Note: the PDK is modified. The flow below ran on IHP SG13G2 with a modified .lib file, in which the cells' delays, pin capacitances and power were randomly rescaled. The results are therefore not those of the original IHP SG13G2. The other PDK files (.lef, .gds, wire RC) are unchanged.

===== src/rtl/dest_reg_scoreboard_if.sv =====
// Decode/write-back handshake bundle for the destination-register scoreboard.
`timescale 1ns/1ps
interface dest_reg_scoreboard_if;
   logic        issue_valid;
   logic        issue_we;
   logic [4:0]  issue_rd;
   logic [4:0]  src1;
   logic        src1_use;
   logic [4:0]  src2;
   logic        src2_use;
   logic        wb_valid;
   logic [4:0]  wb_rd;
   logic        flush;
   logic        stall;
   logic [31:0] busy;
   logic [5:0]  inflight;
   logic        err;

   // Pipeline side: drives issue/retire/flush, observes scoreboard state.
   modport master (
      output issue_valid, issue_we, issue_rd, src1, src1_use, src2, src2_use,
      output wb_valid, wb_rd, flush,
      input  stall, busy, inflight, err
   );

   // Scoreboard side.
   modport slave (
      input  issue_valid, issue_we, issue_rd, src1, src1_use, src2, src2_use,
      input  wb_valid, wb_rd, flush,
      output stall, busy, inflight, err
   );
endinterface


===== src/rtl/dest_reg_scoreboard.sv =====
// Destination-register scoreboard: per-register pending-write counters, decode
// stall on RAW hazards or counter saturation, sticky error on bogus retires.
`timescale 1ns/1ps
module dest_reg_scoreboard #(
   parameter int unsigned CNT_W = 2,
   parameter int unsigned NREG  = 32
) (
   input logic                  clk,
   input logic                  reset,
   dest_reg_scoreboard_if.slave sb
);

   localparam logic [CNT_W-1:0] CntMax = '1;

   logic [CNT_W-1:0] cnt_q [NREG];
   logic [CNT_W-1:0] cnt_d [NREG];
   logic [5:0]       inflight_q, inflight_d;
   logic             err_q, err_d;
   logic [31:0]      busy;
   logic             stall;
   logic             accept;

   // Busy vector straight from registered counters.
   always_comb begin
      busy = '0;
      for (int unsigned i = 0; i < NREG; i++) begin
         busy[i] = (cnt_q[i] != '0);
      end
   end

   // Stall uses registered state only; a same-cycle retire does not release it.
   always_comb begin
      stall  = sb.issue_valid &
               ((sb.src1_use & busy[sb.src1]) |
                (sb.src2_use & busy[sb.src2]) |
                (sb.issue_we & (sb.issue_rd != 5'd0) & (cnt_q[sb.issue_rd] == CntMax)));
      accept = sb.issue_valid & ~stall & ~sb.flush;
   end

   // Counter, error and in-flight total next state; flush wins over issue/retire.
   always_comb begin
      int unsigned sum;
      logic        inc;
      logic        dec;
      err_d = err_q;
      sum   = 0;
      inc   = 1'b0;
      dec   = 1'b0;
      for (int unsigned i = 0; i < NREG; i++) begin
         cnt_d[i] = cnt_q[i];
      end
      if (sb.flush) begin
         for (int unsigned i = 0; i < NREG; i++) begin
            cnt_d[i] = '0;
         end
      end else begin
         // r0 is never tracked, so its counter is left at zero.
         for (int unsigned i = 1; i < NREG; i++) begin
            inc = accept & sb.issue_we & (sb.issue_rd == 5'(i));
            dec = sb.wb_valid & (sb.wb_rd == 5'(i)) & (cnt_q[i] != '0);
            if (inc && !dec) begin
               cnt_d[i] = cnt_q[i] + 1'b1;
            end else if (dec && !inc) begin
               cnt_d[i] = cnt_q[i] - 1'b1;
            end
         end
         if (sb.wb_valid && (sb.wb_rd != 5'd0) && (cnt_q[sb.wb_rd] == '0)) begin
            err_d = 1'b1;
         end
      end
      for (int unsigned i = 1; i < NREG; i++) begin
         sum = sum + 32'(cnt_d[i]);
      end
      inflight_d = 6'(sum);
   end

   // State registers with asynchronous reset.
   always_ff @(posedge clk or posedge reset) begin
      if (reset) begin
         for (int unsigned i = 0; i < NREG; i++) begin
            cnt_q[i] <= '0;
         end
         inflight_q <= '0;
         err_q      <= 1'b0;
      end else begin
         for (int unsigned i = 0; i < NREG; i++) begin
            cnt_q[i] <= cnt_d[i];
         end
         inflight_q <= inflight_d;
         err_q      <= err_d;
      end
   end

   assign sb.stall    = stall;
   assign sb.busy     = busy;
   assign sb.inflight = inflight_q;
   assign sb.err      = err_q;

endmodule


===== src/flat_wrapper.sv =====
// flat-port wrapper written by rule: the top's interface ports become plain ports
module dest_reg_scoreboard_flat 
#(
   parameter int unsigned CNT_W = 2,
   parameter int unsigned NREG  = 32
)
  (clk, reset, sb_issue_valid, sb_issue_we, sb_issue_rd, sb_src1, sb_src1_use, sb_src2, sb_src2_use, sb_wb_valid, sb_wb_rd, sb_flush, sb_stall, sb_busy, sb_inflight, sb_err);
  dest_reg_scoreboard_if sb_i ();
  input logic clk;
  input logic reset;
  input wire logic [$bits(sb_i.issue_valid)-1:0] sb_issue_valid;
  input wire logic [$bits(sb_i.issue_we)-1:0] sb_issue_we;
  input wire logic [$bits(sb_i.issue_rd)-1:0] sb_issue_rd;
  input wire logic [$bits(sb_i.src1)-1:0] sb_src1;
  input wire logic [$bits(sb_i.src1_use)-1:0] sb_src1_use;
  input wire logic [$bits(sb_i.src2)-1:0] sb_src2;
  input wire logic [$bits(sb_i.src2_use)-1:0] sb_src2_use;
  input wire logic [$bits(sb_i.wb_valid)-1:0] sb_wb_valid;
  input wire logic [$bits(sb_i.wb_rd)-1:0] sb_wb_rd;
  input wire logic [$bits(sb_i.flush)-1:0] sb_flush;
  output wire logic [$bits(sb_i.stall)-1:0] sb_stall;
  output wire logic [$bits(sb_i.busy)-1:0] sb_busy;
  output wire logic [$bits(sb_i.inflight)-1:0] sb_inflight;
  output wire logic [$bits(sb_i.err)-1:0] sb_err;
  assign sb_i.issue_valid = sb_issue_valid;
  assign sb_i.issue_we = sb_issue_we;
  assign sb_i.issue_rd = sb_issue_rd;
  assign sb_i.src1 = sb_src1;
  assign sb_i.src1_use = sb_src1_use;
  assign sb_i.src2 = sb_src2;
  assign sb_i.src2_use = sb_src2_use;
  assign sb_i.wb_valid = sb_wb_valid;
  assign sb_i.wb_rd = sb_wb_rd;
  assign sb_i.flush = sb_flush;
  assign sb_stall = sb_i.stall;
  assign sb_busy = sb_i.busy;
  assign sb_inflight = sb_i.inflight;
  assign sb_err = sb_i.err;
  dest_reg_scoreboard #(.CNT_W(CNT_W), .NREG(NREG)) u_core (.clk(clk), .reset(reset), .sb(sb_i));
endmodule

===== config.mk =====
export PLATFORM = ihp-sg13g2
export DESIGN_NAME = dest_reg_scoreboard_flat
export DESIGN_NICKNAME = d
export VERILOG_FILES = /design/src/rtl/dest_reg_scoreboard_if.sv /design/src/rtl/dest_reg_scoreboard.sv /design/src/flat_wrapper.sv
export SDC_FILE = /design/constraint.sdc
export NUM_CORES = 1
export LEC_CHECK = 0
export BUFFER_PORTS_ARGS = -buffer_cell sg13g2_buf_2
export CAP_MARGIN = 20
export CORE_UTILIZATION = 60
export CTS_BUF_LIST = sg13g2_buf_4
export DETAILED_ROUTE_END_ITERATION = 16
export LIB_FILES = /design/modified/sg13g2_stdcell_typ_1p20V_25C.lib
export MAX_ROUTING_LAYER = Metal4
export PLACE_DENSITY_LB_ADDON = 0.15
export REMOVE_ABC_BUFFERS = 1
export SYNTH_ARGS = -nofsm -noshare
export SYNTH_HDL_FRONTEND = slang
export SYNTH_SLANG_ARGS = --single-unit

===== constraint.sdc =====
create_clock -name clk -period 4.2 [get_ports clk]
set_input_delay 0.21 -clock clk [delete_from_list [all_inputs] [get_ports clk]]
set_output_delay 0.21 -clock clk [all_outputs]
set_load 0.005 [all_outputs]

===== ihp-sg13g2_excerpts/config.mk =====
# Some lines of ihp-sg13g2/config.mk
# The design's config.mk overrides what is set with ?=.
export DONT_USE_CELLS += \
sg13g2_lgcp_1 \
sg13g2_sighold \
sg13g2_slgcp_1 \
sg13g2_dfrbp_2
export IO_PLACER_V ?= Metal2
export IO_PLACER_H ?= Metal3
export MIN_ROUTING_LAYER    ?= Metal2
export MAX_ROUTING_LAYER    ?= Metal5

===== ihp-sg13g2_excerpts/tech.lef =====
# Some lines of ihp-sg13g2/lef/sg13g2_tech.lef
LAYER Metal2
  TYPE ROUTING ;
  DIRECTION VERTICAL ;
  PITCH 0.48 ;
  WIDTH 0.20 ;
END Metal2
LAYER Metal3
  TYPE ROUTING ;
  DIRECTION HORIZONTAL ;
  PITCH 0.42 ;
  WIDTH 0.20 ;
END Metal3
LAYER Metal4
  TYPE ROUTING ;
  DIRECTION VERTICAL ;
  PITCH 0.48 ;
  WIDTH 0.20 ;
END Metal4
LAYER Metal5
  TYPE ROUTING ;
  DIRECTION HORIZONTAL ;
  PITCH 0.42 ;
  WIDTH 0.20 ;
END Metal5
# Some lines of ihp-sg13g2/lef/sg13g2_stdcell.lef
SITE CoreSite
  CLASS CORE ;
  SIZE 0.48 BY 3.78 ;
END CoreSite

===== ihp-sg13g2_excerpts/setRC.tcl =====
# Some lines of ihp-sg13g2/setRC.tcl
# kohm/um and pF/um, for estimates until the routed wires are extracted.
set_layer_rc -layer Metal2 -resistance 2.53519E-03 -capacitance 1.69121E-04
set_layer_rc -layer Metal3 -resistance 1.54329E-03 -capacitance 1.82832E-04
set_layer_rc -layer Metal4 -resistance 6.31424E-04 -capacitance 1.66454E-04
set_layer_rc -layer Metal5 -resistance 6.84051E-04 -capacitance 8.57431E-05
set_wire_rc -signal -resistance 2.07259E-03 -capacitance 1.73072E-04
set_wire_rc -clock -resistance 2.48603E-03 -capacitance 1.44812E-04

===== ihp-sg13g2_excerpts/modified/cells.lib =====
/* modified .lib (not the original values) */
/* An excerpt, not the whole library; the values are the modified ones that the flow read. It holds,
   for a selection of cell families, the type with the most instances after synthesis of run 1. It
   also covers part of the worst setup path after layout of run 1. Delay tables are given for some
   arcs of that path, cut to the rows and columns near its slews and loads. Where several tables fit
   an arc's edges, the slowest sets its delay; tables that set no delay on this path are left out.
   The other tables are samples, cut to their first index points. Everything else is left out. */
/* /design/modified/sg13g2_stdcell_typ_1p20V_25C.lib (modified) */
library (sg13g2_stdcell_typ_1p20V_25C) {
  delay_model : table_lookup;
  capacitive_load_unit (1,pf);
  leakage_power_unit : "1pW";
  time_unit : "1ns";
  voltage_unit : "1V";
  input_threshold_pct_fall : 50;
  input_threshold_pct_rise : 50;
  nom_voltage : 1.2;
  output_threshold_pct_fall : 50;
  output_threshold_pct_rise : 50;
  slew_lower_threshold_pct_fall : 20;
  slew_lower_threshold_pct_rise : 20;
  slew_upper_threshold_pct_fall : 80;
  slew_upper_threshold_pct_rise : 80;
  power_lut_template (POWER_7x7ds1) {
    variable_1 : input_transition_time;
    variable_2 : total_output_net_capacitance;
  }
  lu_table_template (TIMING_DELAY_7x7ds1) {
    variable_1 : input_net_transition;
    variable_2 : total_output_net_capacitance;
  }
  power_lut_template (passive_POWER_7x1ds1) {
    variable_1 : input_transition_time;
  }
  cell (sg13g2_a21oi_1) {
    area : 9.072;
    cell_leakage_power : 201.48;
    pin (Y) {
      direction : "output";
      function : "!((A1*A2)+B1)";
    }
    pin (A1) {
      direction : "input";
      capacitance : 0.0029235;
    }
    pin (A2) {
      direction : "input";
      capacitance : 0.00295801;
    }
    pin (B1) {
      direction : "input";
      capacitance : 0.00279194;
    }
  }
  cell (sg13g2_a221oi_1) {
    area : 14.5152;
    pin (Y) {
      direction : "output";
      function : "!((A1*A2)+(B1*B2)+C1)";
      timing () {
        related_pin : "A2";
        timing_sense : negative_unate;
        timing_type : combinational;
        when : "(A1 * B1 * !B2 * !C1)";
        cell_rise (TIMING_DELAY_7x7ds1) {
          index_1 ("0.0186, 0.0966");
          index_2 ("0.001, 0.0234, 0.039");
          values ( \
            "0.073545, 0.197333, 0.282416", \
            "0.0923106, 0.216878, 0.302089" \
          );
        }
      }
    }
    pin (A1) {
      direction : "input";
      capacitance : 0.00287755;
    }
    pin (A2) {
      direction : "input";
      capacitance : 0.0029124;
    }
    pin (B1) {
      direction : "input";
      capacitance : 0.00283679;
    }
    pin (B2) {
      direction : "input";
      capacitance : 0.00292997;
    }
    pin (C1) {
      direction : "input";
      capacitance : 0.00277022;
    }
  }
  cell (sg13g2_and2_1) {
    area : 9.072;
    cell_leakage_power : 217.424;
    pin (X) {
      direction : "output";
      function : "(A*B)";
      timing () {
        related_pin : "A";
        timing_sense : positive_unate;
        timing_type : combinational;
        cell_rise (TIMING_DELAY_7x7ds1) {
          index_1 ("0.0186, 0.0966");
          index_2 ("0.001, 0.0234");
          values ( \
            "0.0702754, 0.143187", \
            "0.104396, 0.17834" \
          );
        }
      }
    }
    pin (A) {
      direction : "input";
      capacitance : 0.00251713;
    }
    pin (B) {
      direction : "input";
      capacitance : 0.00251076;
    }
  }
  cell (sg13g2_buf_1) {
    area : 7.2576;
    cell_leakage_power : 100.388;
    pin (X) {
      direction : "output";
      function : "A";
    }
    pin (A) {
      direction : "input";
      capacitance : 0.00248973;
    }
  }
  cell (sg13g2_buf_8) {
    area : 23.5872;
    pin (X) {
      direction : "output";
      function : "A";
      timing () {
        related_pin : "A";
        timing_sense : positive_unate;
        timing_type : combinational;
        cell_rise (TIMING_DELAY_7x7ds1) {
          index_1 ("0.0186, 0.0966");
          index_2 ("0.001, 0.1872, 0.312");
          values ( \
            "0.0575465, 0.132572, 0.177755", \
            "0.0964889, 0.172726, 0.217755" \
          );
        }
      }
    }
    pin (A) {
      direction : "input";
      capacitance : 0.00942236;
    }
  }
  cell (sg13g2_dfrbpq_1) {
    area : 48.9888;
    cell_leakage_power : 495.201;
    pin (Q) {
      direction : "output";
      function : "IQ";
      timing () {
        related_pin : "CLK";
        timing_sense : non_unate;
        timing_type : rising_edge;
        cell_fall (TIMING_DELAY_7x7ds1) {
          index_1 ("0.0186, 0.0966");
          index_2 ("0.001, 0.0234, 0.039");
          values ( \
            "0.149656, 0.202844, 0.236419", \
            "0.186137, 0.239447, 0.273155" \
          );
        }
      }
    }
    pin (CLK) {
      direction : "input";
      capacitance : 0.00210496;
      internal_power () {
        rise_power (passive_POWER_7x1ds1) {
          index_1 ("0.0186, 0.0966, 0.174");
          values ( \
            "0.013698, 0.013219, 0.0132518" \
          );
        }
      }
    }
    pin (D) {
      direction : "input";
      capacitance : 0.00107891;
    }
    pin (RESET_B) {
      direction : "input";
      capacitance : 0.00386586;
    }
    ff (IQ,IQN) {
      clear : "RESET_B'";
      clocked_on : "CLK";
      next_state : "D";
    }
  }
  cell (sg13g2_inv_1) {
    area : 5.4432;
    cell_leakage_power : 55.4428;
    pin (Y) {
      direction : "output";
      function : "!(A)";
      timing () {
        related_pin : "A";
        timing_sense : negative_unate;
        timing_type : combinational;
        cell_rise (TIMING_DELAY_7x7ds1) {
          index_1 ("0.0186, 0.0966, 0.174");
          index_2 ("0.001, 0.0234, 0.039");
          values ( \
            "0.0195365, 0.0806521, 0.12173", \
            "0.0378417, 0.12101, 0.163725", \
            "0.0469863, 0.152978, 0.200675" \
          );
        }
      }
    }
    pin (A) {
      direction : "input";
      capacitance : 0.00232263;
    }
  }
  cell (sg13g2_mux2_1) {
    area : 18.144;
    cell_leakage_power : 445.874;
    pin (X) {
      direction : "output";
      function : "(!S*A0)+(S*A1)";
    }
    pin (A0) {
      direction : "input";
      capacitance : 0.0025303;
    }
    pin (A1) {
      direction : "input";
      capacitance : 0.002625;
    }
    pin (S) {
      direction : "input";
      capacitance : 0.00459578;
    }
  }
  cell (sg13g2_mux4_1) {
    area : 38.1024;
    pin (X) {
      direction : "output";
      function : "(A0*(!S0*!S1))+(A1*(S0*!S1))+(A2*(!S0*S1))+(A3*(S0*S1))";
      timing () {
        related_pin : "A2";
        timing_sense : positive_unate;
        timing_type : combinational;
        cell_fall (TIMING_DELAY_7x7ds1) {
          index_1 ("0.0186, 0.0966");
          index_2 ("0.001, 0.0234");
          values ( \
            "0.142703, 0.210784", \
            "0.169536, 0.237627" \
          );
        }
      }
    }
    pin (A0) {
      direction : "input";
      capacitance : 0.00253198;
    }
    pin (A1) {
      direction : "input";
      capacitance : 0.00251136;
    }
    pin (A2) {
      direction : "input";
      capacitance : 0.00253076;
    }
    pin (A3) {
      direction : "input";
      capacitance : 0.00258696;
    }
    pin (S0) {
      direction : "input";
      capacitance : 0.00750639;
    }
    pin (S1) {
      direction : "input";
      capacitance : 0.00456643;
    }
  }
  cell (sg13g2_nand2_1) {
    area : 7.2576;
    cell_leakage_power : 71.4961;
    pin (Y) {
      direction : "output";
      function : "!(A*B)";
    }
    pin (A) {
      direction : "input";
      capacitance : 0.00236646;
    }
    pin (B) {
      direction : "input";
      capacitance : 0.00244206;
    }
  }
  cell (sg13g2_nand3b_1) {
    area : 12.7008;
    pin (Y) {
      direction : "output";
      function : "!(!A_N*B*C)";
      timing () {
        related_pin : "B";
        timing_sense : negative_unate;
        timing_type : combinational;
        cell_fall (TIMING_DELAY_7x7ds1) {
          index_1 ("0.0966, 0.174");
          index_2 ("0.001, 0.0234");
          values ( \
            "0.0583401, 0.162676", \
            "0.0705714, 0.185069" \
          );
        }
      }
    }
    pin (A_N) {
      direction : "input";
      capacitance : 0.0018225;
    }
    pin (B) {
      direction : "input";
      capacitance : 0.00243793;
    }
    pin (C) {
      direction : "input";
      capacitance : 0.00245167;
    }
  }
  cell (sg13g2_nor2_1) {
    area : 7.2576;
    cell_leakage_power : 80.4358;
    pin (Y) {
      direction : "output";
      function : "!(A+B)";
      internal_power () {
        related_pin : "B";
        rise_power (POWER_7x7ds1) {
          index_1 ("0.0186, 0.0966, 0.174");
          index_2 ("0.001, 0.0234, 0.039");
          values ( \
            "0.00356407, 0.00423069, 0.00423469", \
            "0.00343097, 0.00382655, 0.00388322", \
            "0.00367683, 0.00379126, 0.00382164" \
          );
        }
      }
    }
    pin (A) {
      direction : "input";
      capacitance : 0.00255417;
    }
    pin (B) {
      direction : "input";
      capacitance : 0.00245201;
    }
  }
  cell (sg13g2_nor4_2) {
    area : 21.7728;
    pin (Y) {
      direction : "output";
      function : "!(A+B+C+D)";
      timing () {
        related_pin : "D";
        timing_sense : negative_unate;
        timing_type : combinational;
        cell_rise (TIMING_DELAY_7x7ds1) {
          index_1 ("0.0186, 0.0966");
          index_2 ("0.001, 0.0468");
          values ( \
            "0.0448314, 0.244738", \
            "0.0623068, 0.263182" \
          );
        }
      }
    }
    pin (A) {
      direction : "input";
      capacitance : 0.00483746;
    }
    pin (B) {
      direction : "input";
      capacitance : 0.00480241;
    }
    pin (C) {
      direction : "input";
      capacitance : 0.00476453;
    }
    pin (D) {
      direction : "input";
      capacitance : 0.00464853;
    }
  }
  cell (sg13g2_o21ai_1) {
    area : 9.072;
    cell_leakage_power : 163.366;
    pin (Y) {
      direction : "output";
      function : "!((A1+A2)*B1)";
      timing () {
        related_pin : "A1";
        timing_sense : negative_unate;
        timing_type : combinational;
        cell_rise (TIMING_DELAY_7x7ds1) {
          index_1 ("0.0186, 0.0966, 0.174");
          index_2 ("0.001, 0.0234, 0.039");
          values ( \
            "0.0447838, 0.14983, 0.221759", \
            "0.0638834, 0.171541, 0.24366", \
            "0.0763023, 0.190123, 0.262505" \
          );
        }
      }
    }
    pin (A1) {
      direction : "input";
      capacitance : 0.00262981;
    }
    pin (A2) {
      direction : "input";
      capacitance : 0.00260567;
    }
    pin (B1) {
      direction : "input";
      capacitance : 0.00250351;
    }
  }
  cell (sg13g2_or2_1) {
    area : 9.072;
    cell_leakage_power : 114.895;
    pin (X) {
      direction : "output";
      function : "(A+B)";
      timing () {
        related_pin : "A";
        timing_sense : positive_unate;
        timing_type : combinational;
        cell_fall (TIMING_DELAY_7x7ds1) {
          index_1 ("0.0186, 0.0966, 0.174");
          index_2 ("0.001, 0.0234");
          values ( \
            "0.0964374, 0.163671", \
            "0.126972, 0.19506", \
            "0.148299, 0.218138" \
          );
        }
      }
    }
    pin (A) {
      direction : "input";
      capacitance : 0.002765;
    }
    pin (B) {
      direction : "input";
      capacitance : 0.00257277;
    }
  }
  cell (sg13g2_tielo) {
    area : 7.2576;
    cell_leakage_power : 98.9201;
    pin (L_LO) {
      direction : "output";
      function : "0";
    }
  }
  cell (sg13g2_xnor2_1) {
    area : 14.5152;
    cell_leakage_power : 325.261;
    pin (Y) {
      direction : "output";
      function : "!(A^B)";
      timing () {
        related_pin : "B";
        timing_sense : non_unate;
        timing_type : combinational;
        cell_fall (TIMING_DELAY_7x7ds1) {
          index_1 ("0.0186, 0.0966, 0.174");
          index_2 ("0.001, 0.0234");
          values ( \
            "0.0292035, 0.0959329", \
            "0.0472714, 0.121497", \
            "0.058326, 0.143277" \
          );
        }
      }
      internal_power () {
        related_pin : "B";
        rise_power (POWER_7x7ds1) {
          index_1 ("0.0186, 0.0966");
          index_2 ("0.001, 0.0234, 0.039");
          values ( \
            "0.0132843, 0.0132291, 0.0129277", \
            "0.0127212, 0.0129845, 0.0129205" \
          );
        }
      }
    }
    pin (A) {
      direction : "input";
      capacitance : 0.00584666;
    }
    pin (B) {
      direction : "input";
      capacitance : 0.00529184;
    }
  }
}

(results with the modified .lib)
### After elaboration in Yosys (flattened, before gate mapping)

Index checks and enable logic that the tools add are counted.

| word-level totals | value |
|---|---|
| input port bits | 28 |
| ROM bits | 0 |
| output and inout bits | 40 |
| bits in writable memories | 0 |
| memories | 0 |
| latch bits | 0 |
| word-level logic and storage cells | 533 |
| register bits after elaboration | 69 |

| operators by class | value |
|---|---|
| magnitude comparators | 4 |
| reductions and logical operators | 161 |
| div/mod/pow operators | 0 |
| multipliers | 0 |
| muxes and demuxes | 73 |
| shifts and indexed selects | 0 |
| bitwise gates (word level) | 107 |
| add/subtract/negate cells | 92 |
| equal/unequal tests | 63 |

Operators with widths:

| operator | count |
|---|---|
| $add 6x2->6 | 29 |
| $eq 5x5->1 const B | 32 |
| $mux 2 | 66 |
| $and 1x1->1 | 101 |
| $eq 5x4->1 const B | 16 |
| $logic_and 1x1->1 | 64 |
| $add 2x1->2 const B | 31 |
| $logic_not 1->1 | 62 |
| $mux 62 | 1 |
| $reduce_bool 2->1 | 31 |
| $sub 2x1->2 const B | 31 |
| $eq 5x3->1 const B | 8 |
| $bmux 2 s5 | 2 |
| $eq 5x2->1 const B | 4 |
| $ge 6x6->1 const B | 2 |
| $lt 5x6->1 const B | 2 |
| $not 5->6 | 2 |
| $bmux 1 s5 | 2 |
| $eq 5x1->1 const B | 2 |
| $reduce_bool 5->1 | 2 |
| $add 2x2->3 | 1 |
| $eq 2x2->1 const B | 1 |
| $logic_not 2->1 | 1 |
| $mux 1 | 2 |
| other kinds (3) | 5 |

### Longest topological paths before layout

Gate-level depths: netlist of run 1.

| logic depth | value |
|---|---|
| depth in word-level cells | 48 |
| mapped depth | 38 |
| gate-level depth less buffers | 27 |

### Worst setup path after synthesis of run 1

Ideal clock, no wire load.

| path | value |
|---|---|
| path type | reg-to-reg |
| start point | register u_core.cnt_q[41] (netlist name) |
| end point | register u_core.inflight_q[5], in the netlist u_core.sb.inflight[5] |
| path buffers | 13 |
| required time | 4.077 ns |
| clock period less this slack | 3.480 ns |
| data arrival time | 3.357 ns |
| stages on the path, launching flop included | 38 |
| library setup time | 0.123 ns |
| path slack | 0.720 ns |
| cells stage by stage | dfrbpq_1 > buf_8 > or2_1 > buf_4 > mux4_1 > a221oi_1 > nand3b_1 > a221oi_1 > buf_8 > and2_1 > buf_4 > a21o_1 > buf_2 > xnor2_1 > mux2_1 > buf_2 > nand3b_1 > nand4_1 > [2 not listed] > buf_4 > and4_1 > buf_8 > o21ai_1 > buf_4 > a21o_1 > buf_2 > nand4_1 > mux2_1 > nand4_1 > a22oi_1 > buf_4 > a221oi_1 > or3_1 > buf_2 > mux2_1 > nor2_2 > nor4_2 |

| between the ends | value |
|---|---|
| longest elaborated chain between the ends | 47 |
| elaborated cells between the ends (all ways) | 240 |
| classes of those cells | 32 x add/sub; 1 x eq/ne; 70 x mux; 42 x bitwise; 95 x reduce/logical |

RTL lines:

| item | RTL line | RTL |
|---|---|---|
| from (decl) | dest_reg_scoreboard.sv:15 | `logic [CNT_W-1:0] cnt_q [NREG];` |
| from (signal, indexed assignment) | dest_reg_scoreboard.sv:87 | `cnt_q[i] <= cnt_d[i];` |
| $reduce_bool 2->1 (*) | dest_reg_scoreboard.sv:27 | `busy[i] = (cnt_q[i] != '0);` |
| named net sb_busy[11] | flat_wrapper.sv:22 | `output wire logic [$bits(sb_i.busy)-1:0] sb_busy;` |
| $bmux 1 s5 (on tied branches) | dest_reg_scoreboard.sv:34, dest_reg_scoreboard.sv:35 |  |
| $mux 1 (on tied branches) | dest_reg_scoreboard.sv:34, dest_reg_scoreboard.sv:35 |  |
| $and 1x1->1 (on tied branches) | dest_reg_scoreboard.sv:34, dest_reg_scoreboard.sv:35 |  |
| $or 1x1->1 | dest_reg_scoreboard.sv:34 | `((sb.src1_use & busy[sb.src1]) \|` |
| $or 1x1->1 | dest_reg_scoreboard.sv:35 | `(sb.src2_use & busy[sb.src2]) \|` |
| $and 1x1->1 | dest_reg_scoreboard.sv:33 | `stall = sb.issue_valid &` |
| [6 not listed] | n/a |  |
| $logic_and 1x1->1 | dest_reg_scoreboard.sv:63 | `end else if (dec && !inc) begin` |
| $mux 2 | dest_reg_scoreboard.sv:63 |  |
| $mux 2 | dest_reg_scoreboard.sv:61 | `if (inc && !dec) begin` |
| $mux 62 (*) | dest_reg_scoreboard.sv:52 | `if (sb.flush) begin` |
| $add 2x2->3 | dest_reg_scoreboard.sv:72 | `sum = sum + 32'(cnt_d[i]);` |
| $add 6x2->6 (28 in a row) | dest_reg_scoreboard.sv:72 |  |
| $add 6x2->6 (*) | dest_reg_scoreboard.sv:72 |  |
| named net u_core.inflight_d[5] | dest_reg_scoreboard.sv:17 | `logic [5:0] inflight_q, inflight_d;` |
| to (signal assigned) | dest_reg_scoreboard.sv:89 | `inflight_q <= inflight_d;` |
| to (decl) | dest_reg_scoreboard.sv:17 |  |

Mark *: on every way through the listed nets, which the timed path passes. The rest lies on a longest branch. The select of a mux whose other input is x is not followed.
A chain may end at the register's enable or synchronous reset.

### Worst setup path after layout of run 1

| path | value |
|---|---|
| start point | register u_core.cnt_q[35] (netlist name) |
| end point | register u_core.inflight_q[5], in the netlist u_core.sb.inflight[5] |

| between the ends | value |
|---|---|
| longest elaborated chain between the ends | 47 |
| elaborated cells between the ends (all ways) | 240 |
| classes of those cells | 32 x add/sub; 1 x eq/ne; 70 x mux; 42 x bitwise; 95 x reduce/logical |

RTL lines:

| item | RTL line | RTL |
|---|---|---|
| $bmux 2 s5 or $reduce_bool 2->1 (tied branches) | dest_reg_scoreboard.sv:36, dest_reg_scoreboard.sv:27, dest_reg_scoreboard.sv:60 |  |
| $mux 2 (not written as such) (tied with other cells) (2 in a row) | dest_reg_scoreboard.sv:36 | `(sb.issue_we & (sb.issue_rd != 5'd0) & (cnt_q[sb.issue_rd] == CntMax)));` |
| $eq 2x2->1 (tied with other cells) | dest_reg_scoreboard.sv:36 |  |
| $and 1x1->1 or $or 1x1->1 (tied branches) | dest_reg_scoreboard.sv:36, dest_reg_scoreboard.sv:34 |  |
| $or 1x1->1 | dest_reg_scoreboard.sv:35 |  |
| $and 1x1->1 | dest_reg_scoreboard.sv:33 |  |
| $not 1->1 | dest_reg_scoreboard.sv:37 | `accept = sb.issue_valid & ~stall & ~sb.flush;` |
| $and 1x1->1 (2 in a row) | dest_reg_scoreboard.sv:37 |  |
| [3 not listed] | n/a |  |
| $logic_and 1x1->1 | dest_reg_scoreboard.sv:63 |  |
| $mux 2 | dest_reg_scoreboard.sv:63 |  |
| $mux 2 | dest_reg_scoreboard.sv:61 |  |
| $mux 62 (*) | dest_reg_scoreboard.sv:52 |  |
| $add 2x2->3 | dest_reg_scoreboard.sv:72 |  |
| $add 6x2->6 (28 in a row) | dest_reg_scoreboard.sv:72 |  |
| $add 6x2->6 (*) | dest_reg_scoreboard.sv:72 |  |
| named net u_core.inflight_d[5] | dest_reg_scoreboard.sv:17 |  |

Marked as above.

### Cells and area after synthesis of run 1, for the excerpt's cell types

Cells by type:

| cell type | count | area (sq um) |
|---|---|---|
| nor2_1 | 136 | 987.0 |
| nand2_1 | 112 | 812.9 |
| buf_1 | 111 | 805.6 |
| o21ai_1 | 93 | 843.7 |
| xnor2_1 | 82 | 1190.2 |
| a21oi_1 | 82 | 743.9 |
| dfrbpq_1 | 69 | 3380.2 |
| inv_1 | 66 | 359.3 |
| and2_1 | 60 | 544.3 |
| mux2_1 | 49 | 889.1 |
| or2_1 | 47 | 426.4 |
| mux4_1 | 33 | 1257.4 |
| a221oi_1 | 29 | 420.9 |
| buf_8 | 12 | 283.0 |
| nand3b_1 | 10 | 127.0 |
| nor4_2 | 3 | 65.3 |
| tielo | 1 | 7.3 |
| other types (24) | 546 | 6015.4 |
| total | 1541 | 19158.9 |

### Worst setup path after layout of run 1, arc by arc

With extracted wires. A load is pins plus wire; the timer also models wire resistance, so a delay can differ from the table's value at that load.

| start of the path | value |
|---|---|
| path type | reg-to-reg |
| clock arrival at the launching flip-flop | 0.3208 ns |

Arcs:

| cell type | pins | transitions | input wire delay (ns) | input transition (ns) | fanout | load capacitance (pF) | arc delay (ns) |
|---|---|---|---|---|---|---|---|
| dfrbpq_1 | CLK -> Q | rise -> fall | 0.0000 | 0.0455 | 5 | 0.0296 | 0.2284 |
| or2_1 | A -> X | fall -> fall | 0.0004 | 0.0934 | 4 | 0.0223 | 0.1902 |
| mux4_1 | A2 -> X | fall -> fall | 0.0002 | 0.0896 | 1 | 0.0112 | 0.1980 |
| a221oi_1 | A2 -> Y | fall -> rise | 0.0002 | 0.0530 | 2 | 0.0097 | 0.1298 |
| nand3b_1 | B -> Y | rise -> fall | 0.0001 | 0.1134 | 1 | 0.0062 | 0.0857 |
| a221oi_1 | A1 -> Y | fall -> rise | 0.0001 | 0.0604 | 2 | 0.0152 | 0.1546 |
| buf_2 | A -> X | rise -> rise | 0.0003 | 0.1532 | 4 | 0.0264 | 0.1554 |
| buf_8 | A -> X | rise -> rise | 0.0006 | 0.0684 | 7 | 0.0379 | 0.0970 |
| nand4_1 | C -> Y | rise -> fall | 0.0008 | 0.0342 | 2 | 0.0223 | 0.1828 |
| mux2_1 | S -> X | fall -> rise | 0.0007 | 0.2022 | 4 | 0.0346 | 0.2308 |
| xnor2_1 | A -> Y | rise -> rise | 0.0013 | 0.1251 | 5 | 0.0272 | 0.1751 |
| xor2_1 | B -> X | rise -> rise | 0.0006 | 0.1756 | 4 | 0.0203 | 0.1683 |
| [4 not listed] | n/a | n/a | n/a | n/a | n/a | n/a | n/a |
| xor2_1 | A -> X | rise -> rise | 0.0002 | 0.1345 | 1 | 0.0064 | 0.1070 |
| xnor2_1 | B -> Y | rise -> rise | 0.0000 | 0.0602 | 1 | 0.0062 | 0.0706 |
| xnor2_1 | B -> Y | rise -> fall | 0.0001 | 0.0609 | 5 | 0.0222 | 0.1058 |
| or2_1 | A -> X | fall -> fall | 0.0003 | 0.1008 | 2 | 0.0070 | 0.1463 |
| a221oi_1 | B1 -> Y | fall -> rise | 0.0000 | 0.0404 | 2 | 0.0126 | 0.1283 |
| nand4_1 | A -> Y | rise -> fall | 0.0002 | 0.1343 | 4 | 0.0169 | 0.1654 |
| buf_1 | A -> X | fall -> fall | 0.0001 | 0.1595 | 1 | 0.0082 | 0.1237 |
| a221oi_1 | B1 -> Y | fall -> rise | 0.0001 | 0.0394 | 1 | 0.0071 | 0.0978 |
| nor3_2 | B -> Y | rise -> fall | 0.0001 | 0.0969 | 3 | 0.0186 | 0.0583 |
| mux2_1 | S -> X | fall -> rise | 0.0004 | 0.0395 | 1 | 0.0046 | 0.1140 |
| nand4_1 | C -> Y | rise -> fall | 0.0001 | 0.0313 | 1 | 0.0057 | 0.0871 |
| nor4_2 | D -> Y | fall -> rise | 0.0001 | 0.0716 | 1 | 0.0014 | 0.0586 |

| end of the path | value |
|---|---|
| data arrival time | 4.2076 ns |
| required time | 4.4003 ns |
| path slack | 0.1927 ns |

(results with the modified .lib)
==> results of run 1 <==
registers in the layout (all words and copies together) (netlist names):
register	flops
u_core.sb.err	1
u_core.cnt_q	62
u_core.sb.inflight	6
synthesized netlist by cell type:
library cell / instances / share of area
and2_1: 60 / 0.028
nand2_2: 1 / 0.00057
a21oi_2: 5 / 0.0038
inv_2: 2 / 0.00076
dfrbpq_1: 69 / 0.18
nor2b_1: 49 / 0.023
a22oi_1: 31 / 0.018
tielo: 1 / 0.00038
a221oi_1: 29 / 0.022
mux2_2: 1 / 0.0010
nor4_1: 9 / 0.0051
xnor2_1: 82 / 0.062
o21ai_1: 93 / 0.044
nor4_2: 3 / 0.0034
buf_16: 3 / 0.0071
buf_4: 30 / 0.023
mux4_1: 33 / 0.066
nor2_1: 136 / 0.052
mux2_1: 49 / 0.046
nand2_1: 112 / 0.042
nand2b_1: 42 / 0.020
a21oi_1: 82 / 0.039
nor3_1: 58 / 0.027
buf_8: 12 / 0.015
nand2b_2: 1 / 0.00076
buf_2: 72 / 0.034
nand4_1: 63 / 0.036
nand3_1: 53 / 0.025
a21o_1: 37 / 0.025
or4_1: 3 / 0.0023
inv_4: 1 / 0.00057
nor2_2: 2 / 0.0011
nand3b_1: 10 / 0.0066
inv_1: 66 / 0.019
and3_1: 16 / 0.011
or3_1: 12 / 0.0080
nor3_2: 3 / 0.0026
xor2_1: 34 / 0.026
and4_1: 18 / 0.014
buf_1: 111 / 0.042
or2_1: 47 / 0.022
path summary, 6_finish.rpt:
check	slack [ns]	to	startpoint
min reg2reg	0.25	u_core.sb.err	u_core.sb.err
min in group asynchronous	0.18	u_core.cnt_q[8]	reset
max reg2reg	0.19	u_core.sb.inflight[5]	u_core.cnt_q[35]
min	0.14	u_core.sb.err	sb_wb_rd[4]
max in group asynchronous	3.28	u_core.cnt_q[22]	reset
max	0.19	u_core.sb.inflight[5]	u_core.cnt_q[35]
area by class of cell:
cell class,count,area [sq um],area share
Clock buffer,17,247,0.0132
Clock inverter,11,59.9,0.00320
Inverter,69,385,0.0205
Multi-Input combinational cell,1174,13100,0.699
Sequential cell,69,3380,0.181
Tie cell,1,7.26,0.000388
Timing Repair Buffer,190,1550,0.0828
power groups by stage:
stage / Sequential, W / Clock, W / Combinational [W]
after detailed placement: 0.00112 / 0 / 0.000230
final: 0.00110 / 0.000349 / 0.000237
after global placement: 0.00112 / 0 / 0.000227
after floorplan: 0.00112 / 0 / 0.000134
after CTS: 0.00110 / 0.000353 / 0.000230
after global routing: 0.00110 / 0.000381 / 0.000249
kinds of logic after synthesis:
| group | synth area share |
|---|---|
| AO/OA/AOI/OAI | 0.151 |
| XOR/XNOR | 0.0879 |
| buffers and inverters | 0.141 |
| flip-flops | 0.176 |
| multiplexers | 0.113 |
| other | 0.000379 |
| AND/OR/NAND/NOR | 0.331 |
timing repair:
action                                 in CTS  in global routing
endpoints found under the hold margin       0                  0
resized for setup                           0                 10
setup buffers                               0                 20
setup endpoints to repair                   0                  2
routing by layer:
| layer | global-route usage | share of wire | vias up |
|---|---|---|---|
| Metal4 | 0.0131 | 0.086 | 0 |
| Metal2 | 0.310 | 0.45 | 5101 |
| Metal1 | - | - | 5285 |
| Metal3 | 0.217 | 0.46 | 560 |
| Metal5 | - | 0 | - |
metrics by stage:
step | area [sq um] | hold slack, ns | worst slack, ns
6_report | 18700 | 0.137 | 0.193
5_1_grt | 18700 | 0.0854 | -0.0596
4_1_cts | 18600 | 0.114 | 0.0366
3_5_place_dp | 18300 | 0.240 | 0.0443
3_3_place_gp | 18300 | 0.237 | 0.160
2_1_floorplan | 16800 | 0.236 | 0.221
worst register-to-register path, stage by stage, from the launching register on:
cell and delay, ns:
dfrbpq_1 0.23, or2_1 0.19, mux4_1 0.20, a221oi_1 0.13, nand3b_1 0.09, a221oi_1 0.15, buf_2 0.16, buf_8 0.10
nand4_1 0.18, mux2_1 0.23, xnor2_1 0.18, xor2_1 0.17, xnor2_1 0.12, or3_1 0.23, and4_1 0.13, nor4_2 0.14
xor2_1 0.11, xnor2_1 0.07, xnor2_1 0.11, or2_1 0.15, a221oi_1 0.13, nand4_1 0.17, buf_1 0.12, a221oi_1 0.10
nor3_2 0.06, mux2_1 0.11, nand4_1 0.09, nor4_2 0.06
==> results.cfg, run 1 <==
[status]
status = finished, violations left
violations = max-fanout violations

[floorplanning]
core_area_sq_mm = 0.0310
die_y_um = 214
start_util = 0.619
die_w_um = 214
die_area_sq_mm = 0.0457
num_tap_cells = 0
ios = 68
row_count = 46

[sta]
fmax_mhz = 250
hold_viol = 0
setup-tns-final_ns = 0
min_period_ns = 4.01
finalClockSkew_ns = 0.00836
tightest_slew_ns = 0.344
drv_fanout = 1
post-route-period-util = 0.954
setup_viol = 0
drv_slew = 0
relSlewSlack = 0.863

[clock_tree]
clk_pin_slew_ns = 0.05
cts_tree = built
clock-sinks = 69
cts-root-buf = buf_4
worstSkewPairLatency_ns = 0.32
htreeDepth = 4
hold_buffers = 0
cts_buffers = 17
clockBufferDepth = 2

[synth]
synth_cell_type_count = 41
syn_inst = 1541
synth_area_sq_mm = 0.0192
ys_ff_latch = 69
yosysWarnings = 1
syn_avg_cell_area_sq_um = 12.4
ys_seq_area_frac = 0.176

[layout]
num_antenna_cells = 0
utilization = 0.605
fillers = 1736
final_common_cell = nor2_1
nets = 1550
mostFrequentLayoutCells = nor2_1 (136), buf_1 (114), nand2_1 (112), o21ai_1 (93)
syn_to_final_growth_pct = -2.25
finalNonFillerCells = 1531
drive_gt1_frac = 0.0784

[detailed_routing]
drc = 0
drt_iter0_markers = 841
firstDrtPassIters = 5
viasPerCell = 7.15
dr_wl_metal4_mm = 4.00
vias = 10900
drt_wl_total_mm = 46.2
routedWlPerCell_um = 30.2
ant_nets = 0
metal2Wirelength_mm = 20.9
dr_wl_metal3_mm = 21.3

[critical_path]
cpMaxStageDelayCell = dfrbpq_1
endpoint_kind = flop
worst-path-stages = 27
critPathMaxFanout = 7
worst_ep_arrival_time_ns = 4.21
critPathBufInv = 3
path_delay_family = simple AND/OR/NAND/NOR gates
critPathKind = reg2reg
startpoint_type = flop
worst_path_largest_cell_delay_ns = 0.23
r2r.worst_path.cells = 27
critPathRequiredTime_ns = 4.40

[placed_design]
routabilityCongestion = 0.667
dp_hpwl_mm = 37.9
io_buffer_count = 66
dp.cells = 1484

[grt]
grt_pass1_wl_mm = 69.4
grt_max_degree = 17
grt_overflow = 0
track_usage = 0.183
first_global_vias = 10300
antenna_found_initial = 0

[power_and_ir_drop]
power_w = 0.00169
p_comb_frac = 0.140
power.share.switching = 0.164
leakagePower_nw = 1330
p_switching_w = 0.000276
powerDensity_mw_per_mm2 = 90.1
clkPwrFrac = 0.207
p_int_w = 0.00141
peakVddDrop_v = 0.00389
sequentialPowerShare = 0.653

[job]
maxCapViolCount = 0

[min_path]
hold_depth = 3
hold_class = in2reg
Power figures use the tool's default switching activity.
==> inputs of run 2 (changes only) <==
- RECOVER_POWER: not set -> 100
(results with the modified .lib)
==> results.cfg, run 2 (synthesis results as in run 1) <==
[detailed_routing]
firstDrtPassIters = 5
viasPerCell = 7.16
metal2Wirelength_mm = 21.2
dr_wl_metal3_mm = 21.3
drt_iter0_markers = 754
routedWlPerCell_um = 30.2
drc = 0
dr_wl_metal4_mm = 3.70
ant_nets = 0
drt_wl_total_mm = 46.2
vias = 11000

[layout]
num_antenna_cells = 0
final_area_sq_mm = 0.0187
finalNonFillerCells = 1531
mostFrequentLayoutCells = buf_1 (150), nor2_1 (136), nand2_1 (112), o21ai_1 (93)
drive_gt1_frac = 0.0542
largest_reg_flops = 62
multi_input_area_sq_mm = 0.0131
final_common_cell = buf_1
nets = 1550
top_register = u_core.cnt_q
syn_to_final_growth_pct = -2.60
regArea_sq_mm = 0.00338
fillers = 1753

[critical_path]
path_common_cell = nand4_1
critPathRequiredTime_ns = 4.40
worst_path_largest_cell_delay_ns = 0.24
cpMaxStageDelayCell = dfrbpq_1
critPathKind = reg2reg
critPathMaxFanout = 8
endpoint_kind = flop
worst_ep_arrival_time_ns = 4.20
path_delay_family = simple AND/OR/NAND/NOR gates
startpoint_type = flop
critPathBufInv = 7

[power_and_ir_drop]
leakagePower_nw = 1330
powerDensity_mw_per_mm2 = 90.3
power_w = 0.00168
peakVddDrop_v = 0.00386

[placed_design]
placed_area_sq_mm = 0.0183
dp_hpwl_mm = 37.9
dp.cells = 1484
io_buffer_count = 66
routabilityCongestion = 0.667
place_ws_ns = 0.0443

[floorplanning]
die_w_um = 214
die_area_sq_mm = 0.0457
row_count = 46
die_y_um = 214
core_area_sq_mm = 0.0310
ios = 68
num_tap_cells = 0
start_util = 0.619

[clock_tree]
cts-root-buf = buf_4
hold_buffers = 0
clockBufferDepth = 2
worstSkewPairLatency_ns = 0.32
cts_buffers = 17
htreeDepth = 4
cts_tree = built
clock-sinks = 69
clk_pin_slew_ns = 0.05

[grt]
track_usage = 0.183
first_global_vias = 10300
metal4_usage = 0.0131
gr-max-usage-layer = Metal2
use_metal2 = 0.310
antenna_found_initial = 0
grt_max_degree = 17
grtUsagemetal3 = 0.217
grt_pass1_wl_mm = 69.4
grt_overflow = 0

[sta]
fmax_mhz = 250
finalClockSkew_ns = 0.00782
tightest_slew_ns = 0.340
min_period_ns = 4.01
setup-tns-final_ns = 0
hold_viol = 0
drv_fanout = 1
post-route-period-util = 0.954
setup_viol = 0
layout_setup_ws_ns = 0.194
relSlewSlack = 0.864
drv_slew = 0

[status]
status = finished, violations left
violations = max-fanout violations

[min_path]
hold_class = in2reg

[job]
maxCapViolCount = 0
[run 2: final cells by class]
class / instances / area share
multi-input cells: 1174 / 0.702
flip-flops and latches: 69 / 0.181
repair buffers: 190 / 0.0796
inverters: 69 / 0.0206
clock buffers: 17 / 0.0132
clock inverters: 11 / 0.00321
tie cells: 1 / 0.000389
[run 2: what timing repair did]
item / in CTS / in global routing
setup buffers: 0 / 20
resized for setup: 0 / 10
setup endpoints to repair: 0 / 2
[run 2: final timing paths]
kind / from / end / slack [ns] / cells after the start
setup / recovery: u_core.cnt_q[47] / u_core.sb.inflight[5] / 0.19 / 31
hold / removal: sb_wb_valid / u_core.sb.err / 0.14 / 3
setup reg to reg: u_core.cnt_q[47] / u_core.sb.inflight[5] / 0.19 / 31
hold reg to reg: u_core.sb.err / u_core.sb.err / 0.25 / 1
max in group asynchronous: reset / u_core.cnt_q[22] / 3.28 / 5
min in group asynchronous: reset / u_core.cnt_q[8] / 0.18 / 2
[run 2: worst register-to-register path: cells and delay by family, from the launching register on]
| kind | cells | stage delay [ns] |
|---|---|---|
| XOR/XNOR | 4 | 0.47 |
| multiplexers | 4 | 0.61 |
| AND/OR/NAND/NOR | 11 | 1.12 |
| flip-flops | 1 | 0.24 |
| AO/OA/AOI/OAI | 5 | 0.60 |
| buffers and inverters | 7 | 0.86 |
[run 2: metal layers]
layer | up-vias | share of wire
Metal5 | - | 0
Metal4 | 0 | 0.080
Metal3 | 545 | 0.46
Metal2 | 5132 | 0.46
Metal1 | 5284 | -
[run 2: report_power, final]
group	internal [W]	switching (W)	total [W]
registers	0.00110	0.00000140	0.00110
clock network	0.000185	0.000161	0.000347
logic	0.000124	0.000112	0.000236
[run 2: stage by stage]
step                hold slack (ns)  utilization
global route                 0.0854        0.603
finish                        0.142        0.603
global placement              0.237        0.589
floorplan                     0.236            -
detailed placement            0.240        0.589
CTS                           0.114        0.599
==> inputs of run 3 (changes only) <==
- CTS_BUF_LIST: sg13g2_buf_4 -> sg13g2_buf_8 sg13g2_buf_16
- REMOVE_ABC_BUFFERS: 1 -> not set
(results with the modified .lib)
==> results.cfg, run 3 (synthesis results as in run 1) <==
[power_and_ir_drop]
p_switching_w = 0.000360
clkPwrFrac = 0.411
sequentialPowerShare = 0.487
power.share.switching = 0.158
p_int_w = 0.00191
p_comb_frac = 0.103
powerDensity_mw_per_mm2 = 120
peakVddDrop_v = 0.00446
leakagePower_nw = 1290

[sta]
finalClockSkew_ns = 0.00767
setup-tns-final_ns = 0
fmax_mhz = 253
rsz0062_at_grt = no
min_period_ns = 3.96
layout_setup_ws_ns = 0.244
drv_slew = 0
drv_fanout = 1
relSlewSlack = 0.859
post-route-period-util = 0.942
tightest_slew_ns = 0.353
hold_viol = 0
setup_viol = 0

[layout]
nets = 1531
top_register = u_core.cnt_q
largest_reg_flops = 62
drive_gt1_frac = 0.0476
num_antenna_cells = 0
final_common_cell = nor2_1
final_area_sq_mm = 0.0190
syn_to_final_growth_pct = -0.947
finalNonFillerCells = 1512
mostFrequentLayoutCells = nor2_1 (137), buf_1 (132), nand2_1 (112), o21ai_1 (93)

[critical_path]
worst_path_largest_cell_delay_ns = 0.25
r2r_start = u_core.cnt_q[38]
rr_endpoint = u_core.sb.inflight[5]
critPathBufInv = 3
r2r.worst_path.cells = 27
path_common_cell = xnor2_1
critPathKind = reg2reg
cpMaxStageDelayCell = buf_1
reg2reg_slack_ns = 0.24
path_delay_family = simple AND/OR/NAND/NOR gates
critPathMaxFanout = 8
critPathRequiredTime_ns = 4.40
worst_ep_arrival_time_ns = 4.16
endpoint_kind = flop
startpoint_type = flop

[floorplanning]
core_area_sq_mm = 0.0310
die_y_um = 214
num_tap_cells = 0
row_count = 46
die_area_sq_mm = 0.0457
start_util = 0.619
die_w_um = 214
ios = 68

[clock_tree]
htreeDepth = 4
cts_tree = built
cts-root-buf = buf_8
clock-sinks = 69
clk_pin_slew_ns = 0.03
cts_buffers = 17
clockBufferDepth = 2
worstSkewPairLatency_ns = 0.33

[detailed_routing]
drc = 0
vias = 11000
ant_nets = 0
drt_wl_total_mm = 46.4
viasPerCell = 7.26
firstDrtPassIters = 5
drt_iter0_markers = 929
routedWlPerCell_um = 30.7

[placed_design]
routabilityCongestion = 0.680
dp.cells = 1476
placed_area_sq_mm = 0.0182
io_buffer_count = 66
place_ws_ns = 0.138
dp_hpwl_mm = 38.2

[synth]
synth.net_count = 1569

[grt]
antenna_found_initial = 0
first_global_vias = 10200
track_usage = 0.185
grt_max_degree = 17
grt_pass1_wl_mm = 70.4
grt_overflow = 0

[status]
status = finished, violations left
violations = max-fanout violations

[min_path]
hold_class = in2reg
hold_depth = 3
whs_endpoint = u_core.sb.err
hold_path_startpoint = sb_wb_rd[4]

[job]
maxCapViolCount = 0
-- run 3: changes by cell type in the layout (fill, tap and decap cells not counted), sizes merged --
cell  previous run  this run
buf            207       188
-- run 3: how the worst max path moves through the flow --
stage / from / end / slack, ns / cells past startpoint
final: u_core.cnt_q[38] / u_core.sb.inflight[5] / 0.24 / 27
after floorplan: u_core.cnt_q[41] / u_core.sb.inflight[5] / 0.72 / 37
after CTS: u_core.cnt_q[47] / u_core.sb.inflight[5] / 0.21 / 27
after global routing: u_core.cnt_q[39] / u_core.sb.inflight[5] / 0.009 / 27
after detailed placement: sb_issue_rd[1] / u_core.sb.inflight[5] / 0.14 / 29
after global placement: sb_issue_rd[1] / u_core.sb.inflight[5] / 0.26 / 29
-- run 3: area by class of cell --
cell class	instances	area, sq um
multi-input cells	1174	13100
clock inverters	11	59.9
flip-flops and latches	69	3380
repair buffers	171	1330
tie cells	1	7.26
fillers	1764	12000
clock buffers	17	749
inverters	69	381
-- run 3: what timing repair did --
action,in CTS,in global routing
endpoints found under the setup margin,0,2
hold endpoints to repair,0,0
hold buffers,0,0
gates resized for setup,0,3
setup buffers,0,8
-- run 3: power by group through the flow --
stage | logic, W | clock network, W | registers, W
after CTS | 0.000228 | 0.000936 | 0.00111
after floorplan | 0.000191 | 0 | 0.00112
after global routing | 0.000245 | 0.000966 | 0.00111
after detailed placement | 0.000227 | 0 | 0.00112
after global placement | 0.000225 | 0 | 0.00112
final | 0.000233 | 0.000933 | 0.00111
-- run 3: per-stage QoR --
stage	utilization	power (W)	hold WS, ns
detailed placement	0.587	0.00134	0.243
finish	0.613	0.00227	0.116
floorplan	-	0.00131	0.236
global route	0.613	0.00232	0.0970
CTS	0.613	0.00227	0.0885
global placement	0.587	0.00134	0.239
-- run 3: routing by layer --
metal   GRT usage  up-vias  wire, um
Metal1          -     5254         -
Metal2      0.330     5171     21900
Metal5          -        -         0
Metal4    0.00425        0      3400
Metal3      0.212      554     21100
-- run 3: worst reg2reg max path, stage delays in order, from the launching register on --
cell      delay [ns]
dfrbpq_1        0.23
or2_1           0.20
mux4_1          0.19
a221oi_1        0.10
nand3b_1        0.08
a221oi_1        0.18
buf_1           0.26
buf_1           0.17
nand4_1         0.15
xnor2_1         0.10
xnor2_1         0.15
xnor2_1         0.11
a22oi_1         0.10
or3_1           0.22
and4_1          0.14
nor4_2          0.17
xor2_1          0.11
xnor2_1         0.07
xnor2_1         0.13
or2_1           0.16
a221oi_1        0.11
nand4_1         0.16
buf_1           0.12
a221oi_1        0.09
nor3_2          0.06
mux2_1          0.11
nand4_1         0.09
nor4_2          0.06
